==> src/rtl/pattern_det_pkg.sv <==
// Shared types for the serial pattern detector.
//   ST_IDLE/ST_FILL/ST_HUNT : encodings exposed on the st debug port
//   state_t                 : FSM state enum built on those encodings
package pattern_det_pkg;

  localparam logic [1:0] ST_IDLE = 2'd0;
  localparam logic [1:0] ST_FILL = 2'd1;
  localparam logic [1:0] ST_HUNT = 2'd2;

  typedef enum logic [1:0] {
    IDLE = ST_IDLE,
    FILL = ST_FILL,
    HUNT = ST_HUNT
  } state_t;

endpackage

==> src/rtl/sat_cnt.sv <==
// Saturating up-counter.
//   clk, rst : clock, async active-high reset
//   inc      : count up by one unless already at maximum
//   clr      : synchronous clear (wins over inc)
//   value    : current count
//   sat      : value is at its maximum
module sat_cnt #(
  parameter int unsigned W = 8
) (
  input  logic         clk,
  input  logic         rst,
  input  logic         inc,
  input  logic         clr,
  output logic [W-1:0] value,
  output logic         sat
);

  assign sat = (value == '1);

  always_ff @(posedge clk or posedge rst) begin
    if (rst) begin
      value <= '0;
    end else if (clr) begin
      value <= '0;
    end else if (inc && !sat) begin
      value <= value + 1'b1;
    end
  end

endmodule

==> src/rtl/pattern_det.sv <==
// Configurable serial bit-pattern detector.
//   clk, rst    : clock, async active-high reset
//   cfg_load    : load cfg_pat/cfg_len/cfg_overlap (legal length 2..PAT_W)
//   cfg_pat     : pattern, bit cfg_len-1 received first
//   cfg_len     : active pattern length
//   cfg_overlap : 1 = overlapping matches, 0 = non-overlapping
//   in_vld      : qualifies in_bit
//   in_bit      : serial data
//   y           : registered one-cycle match pulse
//   near        : registered, next beat can complete a match
//   match_cnt   : saturating match count
//   cnt_sat     : match_cnt at maximum
//   cfg_err     : one-cycle pulse on rejected configuration
//   st          : FSM state (IDLE=0, FILL=1, HUNT=2)
module pattern_det
  import pattern_det_pkg::*;
#(
  parameter int unsigned PAT_W = 8,
  parameter int unsigned CNT_W = 8,
  parameter int unsigned LEN_W = $clog2(PAT_W + 1)
) (
  input  logic             clk,
  input  logic             rst,
  input  logic             cfg_load,
  input  logic [PAT_W-1:0] cfg_pat,
  input  logic [LEN_W-1:0] cfg_len,
  input  logic             cfg_overlap,
  input  logic             in_vld,
  input  logic             in_bit,
  output logic             y,
  output logic             near,
  output logic [CNT_W-1:0] match_cnt,
  output logic             cnt_sat,
  output logic             cfg_err,
  output logic [1:0]       st
);

  state_t           state, state_n;
  logic [PAT_W-1:0] pat, win, win_n, mask, mask_lo;
  logic [LEN_W-1:0] len, cnt, cnt_n;
  logic             ovl;
  logic             load_ok, load_bad, beat, hit, near_n;

  always_comb begin
    load_ok  = cfg_load && (cfg_len >= LEN_W'(2)) && (cfg_len <= LEN_W'(PAT_W));
    load_bad = cfg_load && !load_ok;
    beat     = in_vld && !cfg_load && (state == FILL || state == HUNT);

    // mask selects window[len-1:0]; mask_lo selects window[len-2:0]
    mask    = '0;
    mask_lo = '0;
    for (int unsigned i = 0; i < PAT_W; i++) begin
      mask[i]    = (i < 32'(len));
      mask_lo[i] = ((i + 1) < 32'(len));
    end

    win_n   = win;
    cnt_n   = cnt;
    state_n = state;

    if (beat) begin
      win_n = {win[PAT_W-2:0], in_bit};
      cnt_n = (cnt == len) ? cnt : cnt + LEN_W'(1);
    end

    hit    = beat && (cnt_n == len) && (((win_n ^ pat) & mask) == '0);
    near_n = (cnt_n >= len - LEN_W'(1)) && (((win_n ^ (pat >> 1)) & mask_lo) == '0);

    unique case (state)
      IDLE:    state_n = IDLE;
      FILL:    if (beat && cnt_n == len) state_n = HUNT;
      HUNT:    state_n = HUNT;
      default: state_n = IDLE;
    endcase

    // Non-overlap restarts the fill so no matched bit is reused.
    if (hit && !ovl) begin
      cnt_n   = '0;
      state_n = FILL;
      near_n  = 1'b0;
    end

    if (state_n == IDLE) near_n = 1'b0;

    if (load_ok) begin
      state_n = FILL;
      cnt_n   = '0;
      win_n   = '0;
      near_n  = 1'b0;
    end
  end

  always_ff @(posedge clk or posedge rst) begin
    if (rst) begin
      state   <= IDLE;
      pat     <= '0;
      len     <= '0;
      ovl     <= 1'b0;
      win     <= '0;
      cnt     <= '0;
      y       <= 1'b0;
      near    <= 1'b0;
      cfg_err <= 1'b0;
    end else begin
      state   <= state_n;
      win     <= win_n;
      cnt     <= cnt_n;
      y       <= hit;
      near    <= near_n;
      cfg_err <= load_bad;
      if (load_ok) begin
        pat <= cfg_pat;
        len <= cfg_len;
        ovl <= cfg_overlap;
      end
    end
  end

  sat_cnt #(.W(CNT_W)) u_cnt (
    .clk   (clk),
    .rst   (rst),
    .inc   (hit),
    .clr   (load_ok),
    .value (match_cnt),
    .sat   (cnt_sat)
  );

  assign st = state;

endmodule

==> config.mk <==
export PLATFORM = ihp-sg13g2
export DESIGN_NAME = pattern_det
export DESIGN_NICKNAME = d
export VERILOG_FILES = /design/src/rtl/pattern_det_pkg.sv /design/src/rtl/sat_cnt.sv /design/src/rtl/pattern_det.sv
export SDC_FILE = /design/constraint.sdc
export NUM_CORES = 1
export LEC_CHECK = 0
export ABC_AREA = 1
export BUFFER_PORTS_ARGS = -buffer_cell sg13g2_buf_1
export CAP_MARGIN = 20
export CORE_UTILIZATION = 30
export DETAILED_ROUTE_END_ITERATION = 8
export SKIP_CTS_REPAIR_TIMING = 1
export SLEW_MARGIN = 15
export SYNTH_ARGS = -nofsm -noshare
export SYNTH_HDL_FRONTEND = slang
export SYNTH_SLANG_ARGS = --single-unit
==> constraint.sdc <==
create_clock -name clk -period 1.6 [get_ports clk]
set_input_delay 0.24 -clock clk [delete_from_list [all_inputs] [get_ports clk]]
set_output_delay 0.24 -clock clk [all_outputs]
set_load 0.02 [all_outputs]
==> ihp-sg13g2_excerpts/config.mk <==
# Some lines of ihp-sg13g2/config.mk
# A value set with ?= is a default, which the design's own settings replace.
export DONT_USE_CELLS += \
sg13g2_lgcp_1 \
sg13g2_sighold \
sg13g2_slgcp_1 \
sg13g2_dfrbp_2
export CORE_MARGIN ?= 17.5
export PLACE_DENSITY ?= 0.65
export MIN_ROUTING_LAYER    ?= Metal2
export MAX_ROUTING_LAYER    ?= Metal5
==> ihp-sg13g2_excerpts/tech.lef <==
# Some lines of ihp-sg13g2/lef/sg13g2_tech.lef
LAYER Metal2
  TYPE ROUTING ;
  DIRECTION VERTICAL ;
  PITCH 0.48 ;
  WIDTH 0.20 ;
END Metal2
LAYER Metal3
  TYPE ROUTING ;
  DIRECTION HORIZONTAL ;
  PITCH 0.42 ;
  WIDTH 0.20 ;
END Metal3
LAYER Metal4
  TYPE ROUTING ;
  DIRECTION VERTICAL ;
  PITCH 0.48 ;
  WIDTH 0.20 ;
END Metal4
LAYER Metal5
  TYPE ROUTING ;
  DIRECTION HORIZONTAL ;
  PITCH 0.42 ;
  WIDTH 0.20 ;
END Metal5
# Some lines of ihp-sg13g2/lef/sg13g2_stdcell.lef
SITE CoreSite
  CLASS CORE ;
  SIZE 0.48 BY 3.78 ;
END CoreSite
==> ihp-sg13g2_excerpts/setRC.tcl <==
# Some lines of ihp-sg13g2/setRC.tcl
# Resistance in kohm and capacitance in pF, per um of wire. Final timing uses extracted values instead.
set_layer_rc -layer Metal2 -resistance 2.53519E-03 -capacitance 1.69121E-04
set_layer_rc -layer Metal3 -resistance 1.54329E-03 -capacitance 1.82832E-04
set_layer_rc -layer Metal4 -resistance 6.31424E-04 -capacitance 1.66454E-04
set_layer_rc -layer Metal5 -resistance 6.84051E-04 -capacitance 8.57431E-05
set_wire_rc -signal -resistance 2.07259E-03 -capacitance 1.73072E-04
set_wire_rc -clock -resistance 2.48603E-03 -capacitance 1.44812E-04
==> ihp-sg13g2_excerpts/cells.lib <==
/* Excerpt of the cell library that the flow read, with its values unchanged. Cells: for some kinds
   of gate, the type with the most total area after synthesis (run 1). It also covers part of the
   worst setup path after layout (run 1). Delay tables are given for some arcs of that path. The
   other tables are samples, cut to their first index points. Everything else is left out. */
/* ihp-sg13g2/lib/sg13g2_stdcell_typ_1p20V_25C.lib */
library (sg13g2_stdcell_typ_1p20V_25C) {
  delay_model : table_lookup;
  capacitive_load_unit (1,pf);
  leakage_power_unit : "1pW";
  time_unit : "1ns";
  voltage_unit : "1V";
  input_threshold_pct_fall : 50;
  input_threshold_pct_rise : 50;
  nom_temperature : 25;
  nom_voltage : 1.2;
  output_threshold_pct_fall : 50;
  output_threshold_pct_rise : 50;
  slew_lower_threshold_pct_fall : 20;
  slew_lower_threshold_pct_rise : 20;
  slew_upper_threshold_pct_fall : 80;
  slew_upper_threshold_pct_rise : 80;
  operating_conditions (sg13g2_stdcell_typ_1p20V_25C) {
    process : 1;
    temperature : 25;
    voltage : 1.2;
  }
  lu_table_template (TIMING_DELAY_7x7ds1) {
    variable_1 : input_net_transition;
    variable_2 : total_output_net_capacitance;
  }
  power_lut_template (passive_POWER_7x1ds1) {
    variable_1 : input_transition_time;
  }
  cell (sg13g2_buf_8) {
    area : 23.5872;
    pin (X) {
      direction : "output";
      function : "A";
      max_capacitance : 2.4;
      timing () {
        related_pin : "A";
        timing_sense : positive_unate;
        timing_type : combinational;
        cell_rise (TIMING_DELAY_7x7ds1) {
          index_1 ("0.0186, 0.0966, 0.174, 0.3294, 0.6408, 1.263, 2.5074");
          index_2 ("0.001, 0.1872, 0.312, 0.5184, 0.864, 1.44, 2.4");
          values ( \
            "0.0558704, 0.128711, 0.172578, 0.244419, 0.365035, 0.565099, 0.898737", \
            "0.0936785, 0.167695, 0.211413, 0.283443, 0.403843, 0.604508, 0.938082", \
            "0.118276, 0.194256, 0.23788, 0.309986, 0.430223, 0.630608, 0.964049", \
            "0.153844, 0.234287, 0.277558, 0.348997, 0.468887, 0.668695, 1.00243", \
            "0.202884, 0.292883, 0.335451, 0.406911, 0.526009, 0.725633, 1.05896", \
            "0.269509, 0.377137, 0.419155, 0.489546, 0.608051, 0.806617, 1.13888", \
            "0.359444, 0.487487, 0.536873, 0.606497, 0.725066, 0.923544, 1.25452" \
          );
        }
      }
    }
    pin (A) {
      direction : "input";
      capacitance : 0.00856578;
    }
  }
  cell (sg13g2_dfrbpq_1) {
    area : 48.9888;
    cell_leakage_power : 510.516;
    pin (Q) {
      direction : "output";
      function : "IQ";
      max_capacitance : 0.3;
    }
    pin (CLK) {
      direction : "input";
      capacitance : 0.00276968;
      internal_power () {
        rise_power (passive_POWER_7x1ds1) {
          index_1 ("0.0186, 0.0966, 0.174");
          values ( \
            "0.0110468, 0.0106605, 0.0106869" \
          );
        }
      }
    }
    pin (D) {
      direction : "input";
      capacitance : 0.00141962;
    }
    pin (RESET_B) {
      direction : "input";
      capacitance : 0.00508666;
    }
    ff (IQ,IQN) {
      clear : "RESET_B'";
      clocked_on : "CLK";
      next_state : "D";
    }
  }
  cell (sg13g2_nand2_1) {
    area : 7.2576;
    cell_leakage_power : 81.2456;
    pin (Y) {
      direction : "output";
      function : "!(A*B)";
      max_capacitance : 0.3;
    }
    pin (A) {
      direction : "input";
      capacitance : 0.00288593;
    }
    pin (B) {
      direction : "input";
      capacitance : 0.00297812;
    }
  }
  cell (sg13g2_nor2_1) {
    area : 7.2576;
    cell_leakage_power : 82.9235;
    pin (Y) {
      direction : "output";
      function : "!(A+B)";
      max_capacitance : 0.3;
    }
    pin (A) {
      direction : "input";
      capacitance : 0.00304068;
    }
    pin (B) {
      direction : "input";
      capacitance : 0.00291906;
    }
  }
  cell (sg13g2_nor2_2) {
    area : 10.8864;
    pin (Y) {
      direction : "output";
      function : "!(A+B)";
      max_capacitance : 0.3;
      timing () {
        related_pin : "B";
        timing_sense : negative_unate;
        timing_type : combinational;
        cell_rise (TIMING_DELAY_7x7ds1) {
          index_1 ("0.0186, 0.0966, 0.174, 0.3294, 0.6408, 1.263, 2.5074");
          index_2 ("0.001, 0.0234, 0.039, 0.0648, 0.108, 0.18, 0.3");
          values ( \
            "0.0310609, 0.0993172, 0.144975, 0.219761, 0.344584, 0.552478, 0.899323", \
            "0.0515849, 0.133242, 0.179925, 0.255235, 0.380412, 0.588677, 0.935714", \
            "0.062146, 0.161613, 0.212425, 0.289809, 0.415365, 0.623506, 0.970105", \
            "0.0767924, 0.204997, 0.266687, 0.354271, 0.486423, 0.696637, 1.04305", \
            "0.0960221, 0.26652, 0.346924, 0.456857, 0.612191, 0.839146, 1.19266", \
            "0.121341, 0.34647, 0.454533, 0.599503, 0.797765, 1.07213, 1.46405", \
            "0.153764, 0.45101, 0.594452, 0.790402, 1.05603, 1.41106, 1.90204" \
          );
        }
      }
    }
    pin (A) {
      direction : "input";
      capacitance : 0.00580332;
    }
    pin (B) {
      direction : "input";
      capacitance : 0.00560432;
    }
  }
}
# Word-level counts from Yosys, hierarchy flattened

Index checks and enable logic that the tools add are counted.

Add/sub/neg operators: 3
$mul: 0
Div/mod/pow operators: 0
Magnitude comparators: 12
Equality and inequality tests: 5
Shift operators: 0
Multiplexer cells: 15
Bitwise operators: 4
Reduce and logical (&&, ||, !) cells: 19

Operator list:

| cell                                                                         | number |
|---|---|
| 8-bit two-way mux                                                            | 4 |
| 8-bit bitwise AND                                                            | 2 |
| 8-bit logical NOT                                                            | 2 |
| 3-bit by 4-bit less-than comparator with 1-bit output (first input constant) | 4 |
| 4-bit two-way mux                                                            | 4 |
| 1-bit logical AND                                                            | 10 |
| 8-bit by 1-bit adder with 8-bit output (second input constant)               | 1 |
| 4-bit == test                                                                | 2 |
| 8-bit == test (second input constant)                                        | 1 |
| 1-bit by 4-bit less-than comparator with 1-bit output (first input constant) | 2 |
| 2-bit by 4-bit less-than comparator with 1-bit output (first input constant) | 2 |
| 8-bit by 7-bit XOR with 8-bit output                                         | 1 |
| 8-bit XOR                                                                    | 1 |
| 2-bit two-way mux                                                            | 3 |
| 4-bit by 1-bit adder with 4-bit output (second input constant)               | 1 |
| 4-bit by 2-bit >= comparator with 1-bit output (second input constant)       | 1 |
| 4-bit >= comparator                                                          | 1 |
| 4-bit <= comparator (second input constant)                                  | 1 |
| 1-bit logical NOT                                                            | 4 |
| 4-bit less-than comparator (first input constant)                            | 1 |
| 2-bit one-hot mux with 2 select lines                                        | 1 |
| 4-bit by 1-bit subtractor with 4-bit output (second input constant)          | 1 |
| 1-bit two-way mux                                                            | 3 |
| 2-bit by 1-bit == test with 1-bit output (second input constant)             | 1 |
| 4 further kinds                                                              | 4 |

Register bits: 38
Bits in latches: 0
Bits in writable memories: 0
Memory bits (read-only): 0
Input bits: 18
Logic and storage cells: 68
Memories: 0

# Depth between registers and ports, before layout

Gate-level depths: netlist (run 1).

Depth in word-level cells: 13
Gate-level depth with buffers: 17

# Modules after synthesis

A second synthesis (run 1) with hierarchy kept.

Cells, all modules: 331
Area total of the unflattened synthesis: 4214.9 µm²

Modules (own cells, without submodules):

| module      | instances | cells each | area each (µm²) |
|---|---|---|---|
| pattern_det | 1         | 270        | 3400.2 |
| sat_cnt     | 1         | 61         | 814.7 |

# Worst setup path before layout (run 1)

Ideal clock, no wire load.

Kind: register to register
Start point: reg state[0], in the netlist st[0]
End point: reg u_cnt.value[0]
Data arrival time: 1511 ps
Data required time: 1480 ps
Path slack: -31 ps
Cell stages (with the launch flop): 14
Path buffers: 1
Period minus slack after synthesis: 1631 ps
Cell sequence: dfrbpq_1 xor2_1 nand2_2 buf_4 o21ai_1 nand2_1 nand2b_1 nor2_1 nor2b_1 nand2_1 nor2_2 nand3_1 nand3_1 nand2_1

Longest elaborated chain between the ends: 10

RTL lines:

| item                                                                             | RTL line           | RTL |
|---|---|---|
| from (decl)                                                                      | pattern_det.sv:38  | `state_t state, state_n;` |
| from (signal assigned)                                                           | pattern_det.sv:105 | `state <= state_n;` |
| 2-bit by 1-bit == test with 1-bit output / 2-bit == test (equally long branches) | pattern_det.sv:47  | `beat = in_vld && !cfg_load && (state == FILL \|\| state == HUNT);` |
| 1-bit logical OR (*)                                                             | pattern_det.sv:47  |  |
| 1-bit logical AND (*)                                                            | pattern_det.sv:47  |  |
| 8-bit two-way mux                                                                | pattern_det.sv:61  | `if (beat) begin` |
| 8-bit XOR                                                                        | pattern_det.sv:66  | `hit = beat && (cnt_n == len) && (((win_n ^ pat) & mask) == '0);` |
| 8-bit bitwise AND                                                                | pattern_det.sv:66  |  |
| 8-bit logical NOT                                                                | pattern_det.sv:66  |  |
| 1-bit logical AND (*)                                                            | pattern_det.sv:66  |  |
| 1-bit logical AND (*)                                                            | sat_cnt.sv:25      | `end else if (inc && !sat) begin` |
| 2-bit nonzero test (no line) (*)                                                 | n/a                |  |
| to (signal assigned)                                                             | sat_cnt.sv:26      | `value <= value + 1'b1;` |
| to (decl)                                                                        | sat_cnt.sv:14      | `output logic [W-1:0] value,` |

Every way passes the cells marked *; elsewhere a longest branch is shown, timed or not.
A chain may end at the register's enable or synchronous reset.

# Final worst setup path (run 1)

Start point: reg state[0], in the netlist st[0]
End point: reg u_cnt.value[6]

Same word-level chain as after synthesis.

# The excerpt's cells in the synthesized netlist (run 1)

Cells by type:

| library cell     | number | area (µm²) |
|---|---|---|
| dfrbpq_1         | 38     | 1861.6 |
| nand2_1          | 86     | 624.2 |
| nor2_1           | 45     | 326.6 |
| nor2_2           | 3      | 32.7 |
| other types (19) | 173    | 1551.3 |
| all cells        | 345    | 4396.3 |

# Worst setup path after layout (run 1), arc by arc

With extracted wires. A load is pins plus wire; the timer also models wire resistance, so a delay can differ from the table's value at that load.

Kind: register to register
Clock arrival at the launching flip-flop: 0.2208 ns

Arc by arc:

| library cell | timing arc | transitions  | wire delay to the input (ns) | input transition (ns) | output load (pF) | arc delay (ns) |
|---|---|---|---|---|---|---|
| dfrbpq_2     | CLK -> Q   | rise -> rise | 0.0000                       | 0.0388                | 0.0090           | 0.1896 |
| xor2_1       | B -> X     | rise -> rise | 0.0001                       | 0.0329                | 0.0038           | 0.0970 |
| buf_2        | A -> X     | rise -> rise | 0.0000                       | 0.0594                | 0.0220           | 0.1077 |
| nand2_2      | B -> Y     | rise -> fall | 0.0007                       | 0.0555                | 0.0329           | 0.1181 |
| buf_8        | A -> X     | fall -> fall | 0.0006                       | 0.1212                | 0.0232           | 0.1161 |
| buf_2        | A -> X     | fall -> fall | 0.0001                       | 0.0276                | 0.0096           | 0.0768 |
| o21ai_1      | A1 -> Y    | fall -> rise | 0.0001                       | 0.0275                | 0.0112           | 0.1413 |
| nand2_1      | B -> Y     | rise -> fall | 0.0001                       | 0.1413                | 0.0077           | 0.1026 |
| buf_1        | A -> X     | fall -> fall | 0.0001                       | 0.0668                | 0.0048           | 0.0824 |
| nand3_1      | B -> Y     | fall -> rise | 0.0000                       | 0.0260                | 0.0043           | 0.0418 |
| nand2_1      | A -> Y     | rise -> fall | 0.0000                       | 0.0500                | 0.0064           | 0.0636 |
| nor2_2       | B -> Y     | fall -> rise | 0.0001                       | 0.0515                | 0.0062           | 0.0569 |
| nand2_2      | A -> Y     | rise -> fall | 0.0000                       | 0.0480                | 0.0119           | 0.0614 |
| nor3_2       | C -> Y     | fall -> rise | 0.0002                       | 0.0507                | 0.0104           | 0.0989 |
| buf_8        | A -> X     | rise -> rise | 0.0001                       | 0.1013                | 0.0321           | 0.1073 |
| nand3_1      | A -> Y     | rise -> fall | 0.0008                       | 0.0321                | 0.0046           | 0.0708 |
| nand2_1      | B -> Y     | fall -> rise | 0.0000                       | 0.0661                | 0.0033           | 0.0499 |

Data arrival time: 1.8060 ns
Data required time: 1.7074 ns
Path slack: -0.0986 ns

==> summary.txt, run 1 <==
Global route
  • Vias in the first global route: 2402
  • Initial antenna violation count: 0
  • GRT busiest layer: Metal2
  • GRT Metal3 Usage: 7.51%
  • Metal4 usage: 0%
  • Largest net degree at the start of global routing: 9
  • Metal2 Use GR: 13.8%
  • Global-route wire length before repair: approximately 14 mm
  • Total gr overflow: 0
  • Total Routing Usage GR: under 10%

Layout
  • Share of cells above drive strength 1: roughly an eighth
  • Final #Nets: 462
  • Post-route insts no fill: 444
  • N_diodes: 0
  • P&R area growth vs syn: 20.5%
  • Fin util: about 38%

Pwr
  • Comb pwr share: 25.7%
  • Worst vdd ir: between 5 and 6 mV
  • Clock network fraction of total power: 16.8%
  • Net Sw Frac: 25.9%
  • Int Pwr: 0.00188 W
  • Pwr per Cell Area: 480 nW/um^2
  • Pleak: between 500 and 600 nW
  • Switch Pwr: 0.000660 W
  • Register share of total power: between 50% and 60%

Floorplanning
  • Core area: 14100 sq um
  • Starting Density: 31.1%
  • Die Wd: 156 um
  • Die footprint: 24400 sq um
  • Number of well taps: 0
  • Rows: 31
  • # IOs: 32
  • Die Ht: about 160 um

Detailed routing
  • Final ANT Viol Nets: 0
  • Via density: 5.38
  • DRT Pass-1 Iters: 4
  • Residual DRC: 0
  • Vias after detailed routing: about 2400
  • Initial drt markers: 121
  • DR WL/cell: 20.1 um
  • Drt total wl: 8.92 mm

Synthesis
  • Cell Area, Synth: 4400 sq um
  • Leading post-synthesis cells by cell area: dfrbpq_1, nand2_1, nor2_1
  • Primary FF master, synth: dfrbpq_1
  • Netlist cell types: 23
  • Mapped Cells: roughly 350
  • Post-synthesis cell type with the largest combined area: dfrbpq_1
  • YS warnings: 1
  • Top post-synthesis cells by count: nand2_1, nor2_1, inv_1
  • Synthesized flop and latch total: 38
  • Post-Syn Nets: 363
  • Syn Area/Cell: around 13 sq um
  • Post-synth top area share: 42.3%
  • Most repeated cell in the gate-level netlist after synthesis: nand2_1
  • Seq/Total Area, Yosys: 42.3%

Timing
  • Setup Viol. Count Final: 15
  • Clk_skew: 0.00537 ns
  • RSZ-0062 raised after global routing: yes
  • Slew HR: 90.5%
  • FMAX: roughly 590 MHz
  • Final Hold Vio Count: 0
  • Setup ws final: -0.0986 ns
  • Max-fanout violation count: 0
  • Final Max Tran Viols: 0
  • Post-layout minimum cycle time: 1.70 ns
  • Period utilisation layout: 106%
  • Slew @ Worst Pin: 0.239 ns

Status
  • Status: complete, but fails checks
  • Violated checks: negative setup slack

Worst hold path
  • Hold Crit Start: cfg_pat[0]
  • Hold crit path type: primary input to flip-flop
  • Worst hold stages: 3
  • Hold Path Sink: pat[0]

Worst setup path
  • Critical path class: flip-flop to flip-flop
  • CP Launch Type: flip-flop
  • CP endpoint kind: flip-flop
  • Reg2reg setup slack: -0.1 ns
  • Crit-path max FO: 7
  • Origin of the critical flop-to-flop path: st[0]
  • Reg2reg end: u_cnt.value[6]
  • Critical path data arrival time: ~1.8 ns
  • Worst R2R Path Depth: 16
  • CP required: 1.71 ns

Clock tree
  • Max clock buf depth: 2
  • Worst skew pair latency: 0.23 ns
  • CTS tree: done
  • # clock sinks: 38
  • CTS Root Cell: buf_4
  • CTS clk-pin slew, worst paths: 0.04 ns
  • CTS buffer count: 9
  • Htree depth: 3

Place
  • PortBufs: 31
  • HPWL Detailed: ~7.2 mm
  • Placer congestion estimate: 0.519
  • Placed insts: about 420

Run
  • Max Cap Viol: 0
flip-flops by register name (all words and copies together) (netlist names):
| name | flops |
|---|---|
| st | 2 |
| y | 1 |
| ovl | 1 |
| len | 4 |
| win | 8 |
| cfg_err | 1 |
| pat | 8 |
| u_cnt.value | 8 |
| cnt | 4 |
| near | 1 |
through the flow:
step                setup TNS, ns  hold slack (ns)  power [W]  setup slack [ns]  area (sq um)
detailed placement          -1.51            0.298    0.00210            -0.159          4970
CTS                         -1.11            0.176    0.00252            -0.128          5110
global placement           -0.753            0.296    0.00209           -0.0797          4970
finish                      -1.15            0.188    0.00254           -0.0986          5300
floorplan                       0            0.280    0.00189            0.0105          4400
global route                -3.47            0.170    0.00269            -0.244          5300
final cells by class:
| type | count | area [sq um] |
|---|---|---|
| Clock buffer | 9 | 131 |
| Clock inverter | 2 | 10.9 |
| Fill cell | 970 | 8820 |
| Inverter | 41 | 229 |
| Multi-Input combinational cell | 257 | 2290 |
| Sequential cell | 38 | 1870 |
| Timing Repair Buffer | 97 | 767 |
cell usage in the layout, fill, tap and decap left out, drive strengths merged:
cell    Yosys  routed
or2         1       1
nand2b     10      10
mux2        1       1
o21ai      18      18
dfrbpq     38      38
nor3        4       4
nor2b       8       8
xnor2      11      11
nand3      32      32
nor2       48      48
xor2        6       6
a21oi      26      26
buf         9     106
a21o        1       1
nand2      88      88
nand4       3       3
inv        41      43
layer usage:
| metal | share of wire, % | wire (um) | vias to the layer above |
|---|---|---|---|
| Metal1 | - | - | 1314 |
| Metal2 | 58 | 5200 | 1044 |
| Metal3 | 40 | 3560 | 31 |
| Metal4 | 1.8 | 164 | 0 |
| Metal5 | 0 | 0 | - |
how the worst max path moves through the flow:
stage / startpoint / to / slack [ns] / depth (start not counted)
after detailed placement: in_vld / u_cnt.value[6] / -0.16 / 13
after global routing: st[1] / u_cnt.value[1] / -0.24 / 16
final: st[0] / u_cnt.value[6] / -0.1 / 16
after global placement: in_vld / u_cnt.value[0] / -0.08 / 13
after CTS: st[0] / u_cnt.value[6] / -0.13 / 13
after floorplan: st[1] / u_cnt.value[0] / 0.01 / 13
power groups by stage:
stage               logic, W  clock network, W  registers [W]
finish              0.000654          0.000427        0.00146
detailed placement  0.000622                 0        0.00148
floorplan           0.000429                 0        0.00147
CTS                 0.000625          0.000435        0.00146
global placement    0.000612                 0        0.00148
global route        0.000741          0.000473        0.00147
critical path: stages, from the launching register on:
cell and delay (ns):
dfrbpq_2 0.19, xor2_1 0.10, buf_2 0.11, nand2_2 0.12
buf_8 0.12, buf_2 0.08, o21ai_1 0.14, nand2_1 0.10
buf_1 0.08, nand3_1 0.04, nand2_1 0.06, nor2_2 0.06
nand2_2 0.06, nor3_2 0.10, buf_8 0.11, nand3_1 0.07
nand2_1 0.05
kinds of logic (layout without fill, tap and decap cells):
kind of cell / count (synthesis) / after routing / synth area share [%]
DFF: 38 / 38 / 42.3
and+or+nand+nor: 194 / 194 / 35.3
muxes: 1 / 1 / 0.413
xor gates and xnor gates: 17 / 17 / 5.61
buffers and inverters: 50 / 149 / 6.97
AOI/OAI and AO/OA: 45 / 45 / 9.37
(Power assumes the default switching activity.)
==> run 2: changes to the inputs <==
Settings changed: CTS_BUF_LIST set to sg13g2_buf_8, RECOVER_POWER set to 50.
==> run 2 against run 1 <==
The run still ends with negative setup slack unresolved. Sequential cell count is the same. Design area grew 0.62%. Register-to-register slack lost 0.03 ns. Setup slack lost 0.025 ns. Die area is the same. Total power grew 8.8%.
==> summary.txt, run 2 (same netlist as run 1, synthesis figures left out) <==
Floorplanning
  • Number of well taps: 0
  • # IOs: 32
  • Die footprint: 24400 sq um
  • Rows: 31
  • Starting Density: 31.1%
  • Die Wd: 156 um
  • Die Ht: between 150 and 200 um
  • Core area: 14100 sq um

Layout
  • Top Registers: pat x8, u_cnt.value x8, win x8
  • Post-route insts no fill: around 440
  • P&R area growth vs syn: 21.3%
  • Commonest non-fill, non-tap cell in the layout: buf_1
  • Share of cells above drive strength 1: 9.50%
  • N_diodes: 0
  • Fill cell count: 972
  • Fin util: 37.8%
  • Final #Nets: 460
  • Commonest cells after routing, fill and taps aside: buf_1, nand2_1, nor2_1

Worst setup path
  • CP endpoint kind: flip-flop
  • Critical Path, Cell by Cell: xor2_1 > buf_2 > nand2_2 > buf_8 > buf_1 > o21ai_1 > nand2_1 > buf_1 > nand3_1 > nand2_1 > nor2_1 > nand2_1 > nor3_2 > buf_8 > nand3_1 > nand2_1
  • Levels on crit path: 16
  • Worst Path Buf+Inv: 5
  • Crit-path max FO: 7
  • Top delay family on crit path: simple AND/OR/NAND/NOR gates
  • CP peak stage delay: 0.18 ns
  • Critical path data arrival time: between 1.5 and 2 ns
  • Origin of the critical flop-to-flop path: st[0]
  • CP Launch Type: flip-flop
  • Reg2reg setup slack: -0.12 ns
  • Critical path class: flip-flop to flip-flop
  • Worst R2R Path Depth: 16
  • Slowest cell on the critical path: dfrbpq_2
  • Crit path top cell by count: nand2_1
  • CP required: roughly 1.7 ns
  • Reg2reg end: u_cnt.value[0]

Detailed routing
  • Vias after detailed routing: 2406
  • Initial drt markers: 109
  • DRT Pass-1 Iters: 4
  • DR WL/cell: ~20 um
  • Final ANT Viol Nets: 0
  • Drt total wl: 8.80 mm
  • Via density: 5.44
  • Residual DRC: 0

Timing
  • Period utilisation layout: 108%
  • Slew HR: 90.6%
  • Final Max Tran Viols: 0
  • Setup ws final: -0.124 ns
  • Max-fanout violation count: 0
  • Slew @ Worst Pin: 0.236 ns
  • RSZ-0062 raised after global routing: yes
  • Clk_skew: about 0.0024 ns
  • Hold_ws: 0.245 ns
  • Final Hold Vio Count: 0
  • Setup Viol. Count Final: 14
  • Post-layout minimum cycle time: 1.72 ns
  • FMAX: 580 MHz

Place
  • HPWL Detailed: 7.19 mm
  • Placed insts: 422
  • Placer congestion estimate: between 0.5 and 0.6
  • PortBufs: 31

Clock tree
  • CTS buffer count: 9
  • CTS Root Cell: buf_8
  • Max clock buf depth: 2
  • CTS tree: done
  • Worst skew pair latency: 0.17 ns
  • # clock sinks: 38
  • Htree depth: 3
  • CTS clk-pin slew, worst paths: 0.03 ns

Worst hold path
  • Hold crit path type: primary input to flip-flop
  • Worst hold stages: 3
  • Hold Crit Start: cfg_pat[0]
  • Hold Path Sink: pat[0]

Global route
  • Global-route wire length before repair: about 14 mm
  • Total gr overflow: 0
  • Total Routing Usage GR: slightly above 5%
  • Initial antenna violation count: 0
  • Largest net degree at the start of global routing: 9
  • Vias in the first global route: 2405

Pwr
  • Pleak: 561 nW
  • Worst vdd ir: about 10 mV
  • Pwr per Cell Area: ~520 nW/um^2

Run
  • Max Cap Viol: 0

Status
  • Status: complete, but fails checks
  • Violated checks: negative setup slack
-- run 2: changes by cell type in the layout (fill, tap and decap cells not counted), sizes merged --
cell	delta
buf	-2
-- run 2: power breakdown --
group	total (W)	switching, W	internal [W]
Combinational	0.000638	0.000379	0.000260
Sequential	0.00147	0.0000534	0.00141
Clock	0.000662	0.000246	0.000416
-- run 2: per-layer routing --
layer   routed length [um]  global-route usage, %  part of all wire, %  vias up
Metal1                   -                      -                    -     1315
Metal2                5100                   13.7                   58     1059
Metal3                3530                   7.63                   40       30
Metal4                 158                      0                  1.8        2
Metal5                  10                      0                 0.11        -
-- run 2: worst max path at each step --
| stage | startpoint | endpoint |
|---|---|---|
| CTS | st[0] | u_cnt.value[6] |
| global route | st[1] | u_cnt.value[0] |
| detailed placement | in_vld | u_cnt.value[6] |
| floorplan | st[1] | u_cnt.value[0] |
| finish | st[0] | u_cnt.value[0] |
| global placement | in_vld | u_cnt.value[0] |
-- run 2: per-stage QoR --
step / total power, W / worst slack [ns] / cell area (sq um) / setup TNS (ns)
after global routing: 0.00292 / -0.258 / 5330 / -3.44
after global placement: 0.00209 / -0.0797 / 4970 / -0.753
after CTS: 0.00277 / -0.123 / 5200 / -0.988
final: 0.00277 / -0.124 / 5330 / -1.09
after detailed placement: 0.00210 / -0.159 / 4970 / -1.51
after floorplan: 0.00189 / 0.0105 / 4400 / 0
-- run 2: cell type report --
type	instances	area, sq um	share of cell area, %
flip-flops and latches	38	1870	35.0
multi-input cells	257	2260	42.4
clock buffers	9	212	3.98
clock inverters	2	10.9	0.204
repair buffers	95	749	14.1
inverters	41	229	4.29
-- run 2: worst register-to-register path: stages (launching register included) --
cell and delay [ns]:
dfrbpq_2 0.18, xor2_1 0.10, buf_2 0.11, nand2_2 0.12, buf_8 0.12, buf_1 0.08, o21ai_1 0.14, nand2_1 0.10
buf_1 0.08, nand3_1 0.04, nand2_1 0.05, nor2_1 0.06, nand2_1 0.09, nor3_2 0.11, buf_8 0.11, nand3_1 0.07
nand2_1 0.04
==> run 3: changes to the inputs <==
Settings changed: ABC_AREA 1 to not set.
==> run 3 against run 2 <==
The run still ends with negative setup slack unresolved. Synthesized area is 5.3% higher. Synthesized cell count is 8.7% lower. Clock skew is 0.0021 ns higher. Final cell count is 2.0% lower. Critical endpoint is now u_cnt.value[1]. Largest cell class unchanged.
==> summary.txt, run 3 <==
Worst setup path
  • Slowest cell on the critical path: or4_1
  • CP required: 1.66 ns
  • CP Launch Type: flip-flop
  • Reg2reg end: u_cnt.value[1]
  • Worst Path Buf+Inv: 4
  • Crit path top cell by count: buf_8
  • Critical path data arrival time: 1.70 ns
  • Crit-path max FO: 8
  • Reg2reg setup slack: -0.04 ns
  • CP peak stage delay: ~0.25 ns
  • Top delay family on crit path: simple AND/OR/NAND/NOR gates
  • Origin of the critical flop-to-flop path: st[0]
  • Critical Path, Cell by Cell: xor2_1 > buf_8 > buf_16 > nand3_1 > nand4_1 > nand4_1 > or4_1 > buf_8 > buf_8 > nor3_2 > mux2_1
  • Worst R2R Path Depth: 11
  • Critical path class: flip-flop to flip-flop
  • CP endpoint kind: flip-flop

Worst hold path
  • Hold Path Sink: pat[1]
  • Hold Crit Start: cfg_pat[1]
  • Worst hold stages: 3
  • Hold crit path type: primary input to flip-flop

Detailed routing
  • Final ANT Viol Nets: 0
  • Via density: roughly 6.2
  • DRT Pass-1 Iters: 4
  • Vias after detailed routing: ~2700
  • Initial drt markers: about 270
  • Drt total wl: between 10 and 15 mm
  • DR WL/cell: 24.3 um
  • Residual DRC: 0

Pwr
  • Int Pwr: about 0.0024 W
  • Worst vdd ir: 13.6 mV
  • Clock network fraction of total power: 20.6%
  • Switch Pwr: approximately 0.00095 W
  • Pleak: about 600 nW
  • Comb pwr share: 33.3%
  • Pwr per Cell Area: 574 nW/um^2
  • Net Sw Frac: 27.9%
  • Register share of total power: 46.1%
  • Pwr Total: 0.00339 W

Timing
  • Post-layout minimum cycle time: between 1.5 and 2 ns
  • RSZ-0062 raised after global routing: yes
  • Slew HR: slightly above 90%
  • Setup Viol. Count Final: 8
  • Max-fanout violation count: 0
  • Final Hold Vio Count: 0
  • Slew @ Worst Pin: 0.213 ns
  • Period utilisation layout: 102%
  • Setup ws final: -0.0383 ns
  • Final Max Tran Viols: 0
  • FMAX: about 600 MHz
  • Clk_skew: between 0.004 and 0.005 ns

Synthesis
  • Syn Area/Cell: 14.7 sq um
  • Primary FF master, synth: dfrbpq_1
  • Mapped Cells: 315
  • Most repeated cell in the gate-level netlist after synthesis: dfrbpq_1
  • Post-Syn Nets: 333
  • Synthesized flop and latch total: 38
  • Post-synth top area share: 40.2%
  • Cell Area, Synth: 4630 sq um
  • Leading post-synthesis cells by cell area: dfrbpq_1, mux2_1, o21ai_1
  • Post-synthesis cell type with the largest combined area: dfrbpq_1
  • Top post-synthesis cells by count: dfrbpq_1, nor2_1, o21ai_1
  • YS warnings: 1
  • Seq/Total Area, Yosys: around two fifths
  • Netlist cell types: 29

Global route
  • Global-route wire length before repair: between 15 and 20 mm
  • Total gr overflow: 0
  • Vias in the first global route: between 2000 and 3000
  • Total Routing Usage GR: 5.77%
  • Largest net degree at the start of global routing: 9
  • Initial antenna violation count: 0

Layout
  • Fill cell count: 948
  • Final #Nets: approximately 450
  • Register area: 1870 sq um
  • Top Registers: pat x8, u_cnt.value x8, win x8
  • Commonest non-fill, non-tap cell in the layout: buf_1
  • P&R area growth vs syn: 27.7%
  • N_diodes: 0
  • Share of cells above drive strength 1: between 10 and 15%
  • Commonest cells after routing, fill and taps aside: buf_1, dfrbpq_1, nor2_1
  • Post-route insts no fill: around 430
  • Area of the multi-input gates: 2630 sq um

Run
  • Max Cap Viol: 0

Place
  • HPWL Detailed: 8.20 mm
  • Placed insts: ~410
  • PortBufs: 31
  • Placer congestion estimate: 0.503

Floorplanning
  • # IOs: 32
  • Rows: 32
  • Die Ht: 159 um
  • Die footprint: 25400 sq um
  • Die Wd: 159 um
  • Number of well taps: 0
  • Starting Density: a little under a third
  • Core area: 15000 sq um

Clock tree
  • # clock sinks: 38
  • Htree depth: 3
  • Max clock buf depth: 2
  • CTS Root Cell: buf_8
  • CTS tree: done
  • Worst skew pair latency: 0.18 ns
  • CTS buffer count: 9
  • CTS clk-pin slew, worst paths: ~0.030 ns

Status
  • Status: complete, but fails checks
  • Violated checks: negative setup slack
-- run 3: cell count changes after synthesis, moves of 8 or more --
cell / delta
nand2_1: -69
inv_1: -24
nand3_1: -18
mux2_1: +16
nor2_1: -13
nand2b_1: +11
nor3_1: +11
and2_1: +10
nand4_1: +10
o21ai_1: +10
a21o_1: +8
a21oi_1: -8
-- run 3: how the worst max path moves through the flow --
stage | from | end | cells after the start
after floorplan | st[1] | u_cnt.value[1] | 9
after global placement | cfg_load | u_cnt.value[5] | 9
after detailed placement | cfg_load | u_cnt.value[1] | 9
after CTS | st[0] | u_cnt.value[1] | 10
after global routing | st[0] | u_cnt.value[1] | 11
final | st[0] | u_cnt.value[1] | 11
-- run 3: tightest hold or removal path, cell delays in order --
cell	delay, ns
buf_1	0.06
nand2_1	0.03
o21ai_1	0.04
-- run 3: power groups by stage --
stage                     logic [W]  registers [W]  clock network, W
after CTS                   0.00102        0.00156          0.000710
after global placement     0.000999        0.00157                 0
after global routing        0.00123        0.00158          0.000761
after floorplan            0.000629        0.00153                 0
after detailed placement    0.00101        0.00157                 0
final                       0.00113        0.00157          0.000699
-- run 3: metal layers --
layer | track usage [%] | wire length [um]
Metal2 | 14.6 | 5390
Metal3 | 9.02 | 4650
Metal4 | 0.107 | 480
Metal5 | 0 | 3
-- run 3: cell families after synthesis --
| group | synth area share, % |
|---|---|
| compound gates | 15.3 |
| flops | 40.2 |
| mux | 6.66 |
| xor+xnor | 4.70 |
| simple gates | 28.6 |
| buf+inv | 4.47 |
-- run 3: area by class of cell --
class | instances | share of cell area (%)
Clock buffer | 9 | 3.59
Clock inverter | 7 | 0.644
Inverter | 16 | 1.47
Multi-Input combinational cell | 246 | 44.5
Sequential cell | 38 | 31.6
Timing Repair Buffer | 117 | 18.2
-- run 3: metrics by stage --
stage	instance area, sq um	worst slack [ns]	hold WS (ns)	utilization [%]	TNS, ns
after floorplan	4690	-0.0537	0.297	-	-0.268
after global placement	5490	-0.170	0.326	36.7	-1.73
after detailed placement	5490	-0.212	0.330	36.7	-2.19
after CTS	5740	-0.0841	0.212	38.3	-0.396
after global routing	5910	-0.119	0.214	39.5	-1.19
final	5910	-0.0383	0.224	39.5	-0.134
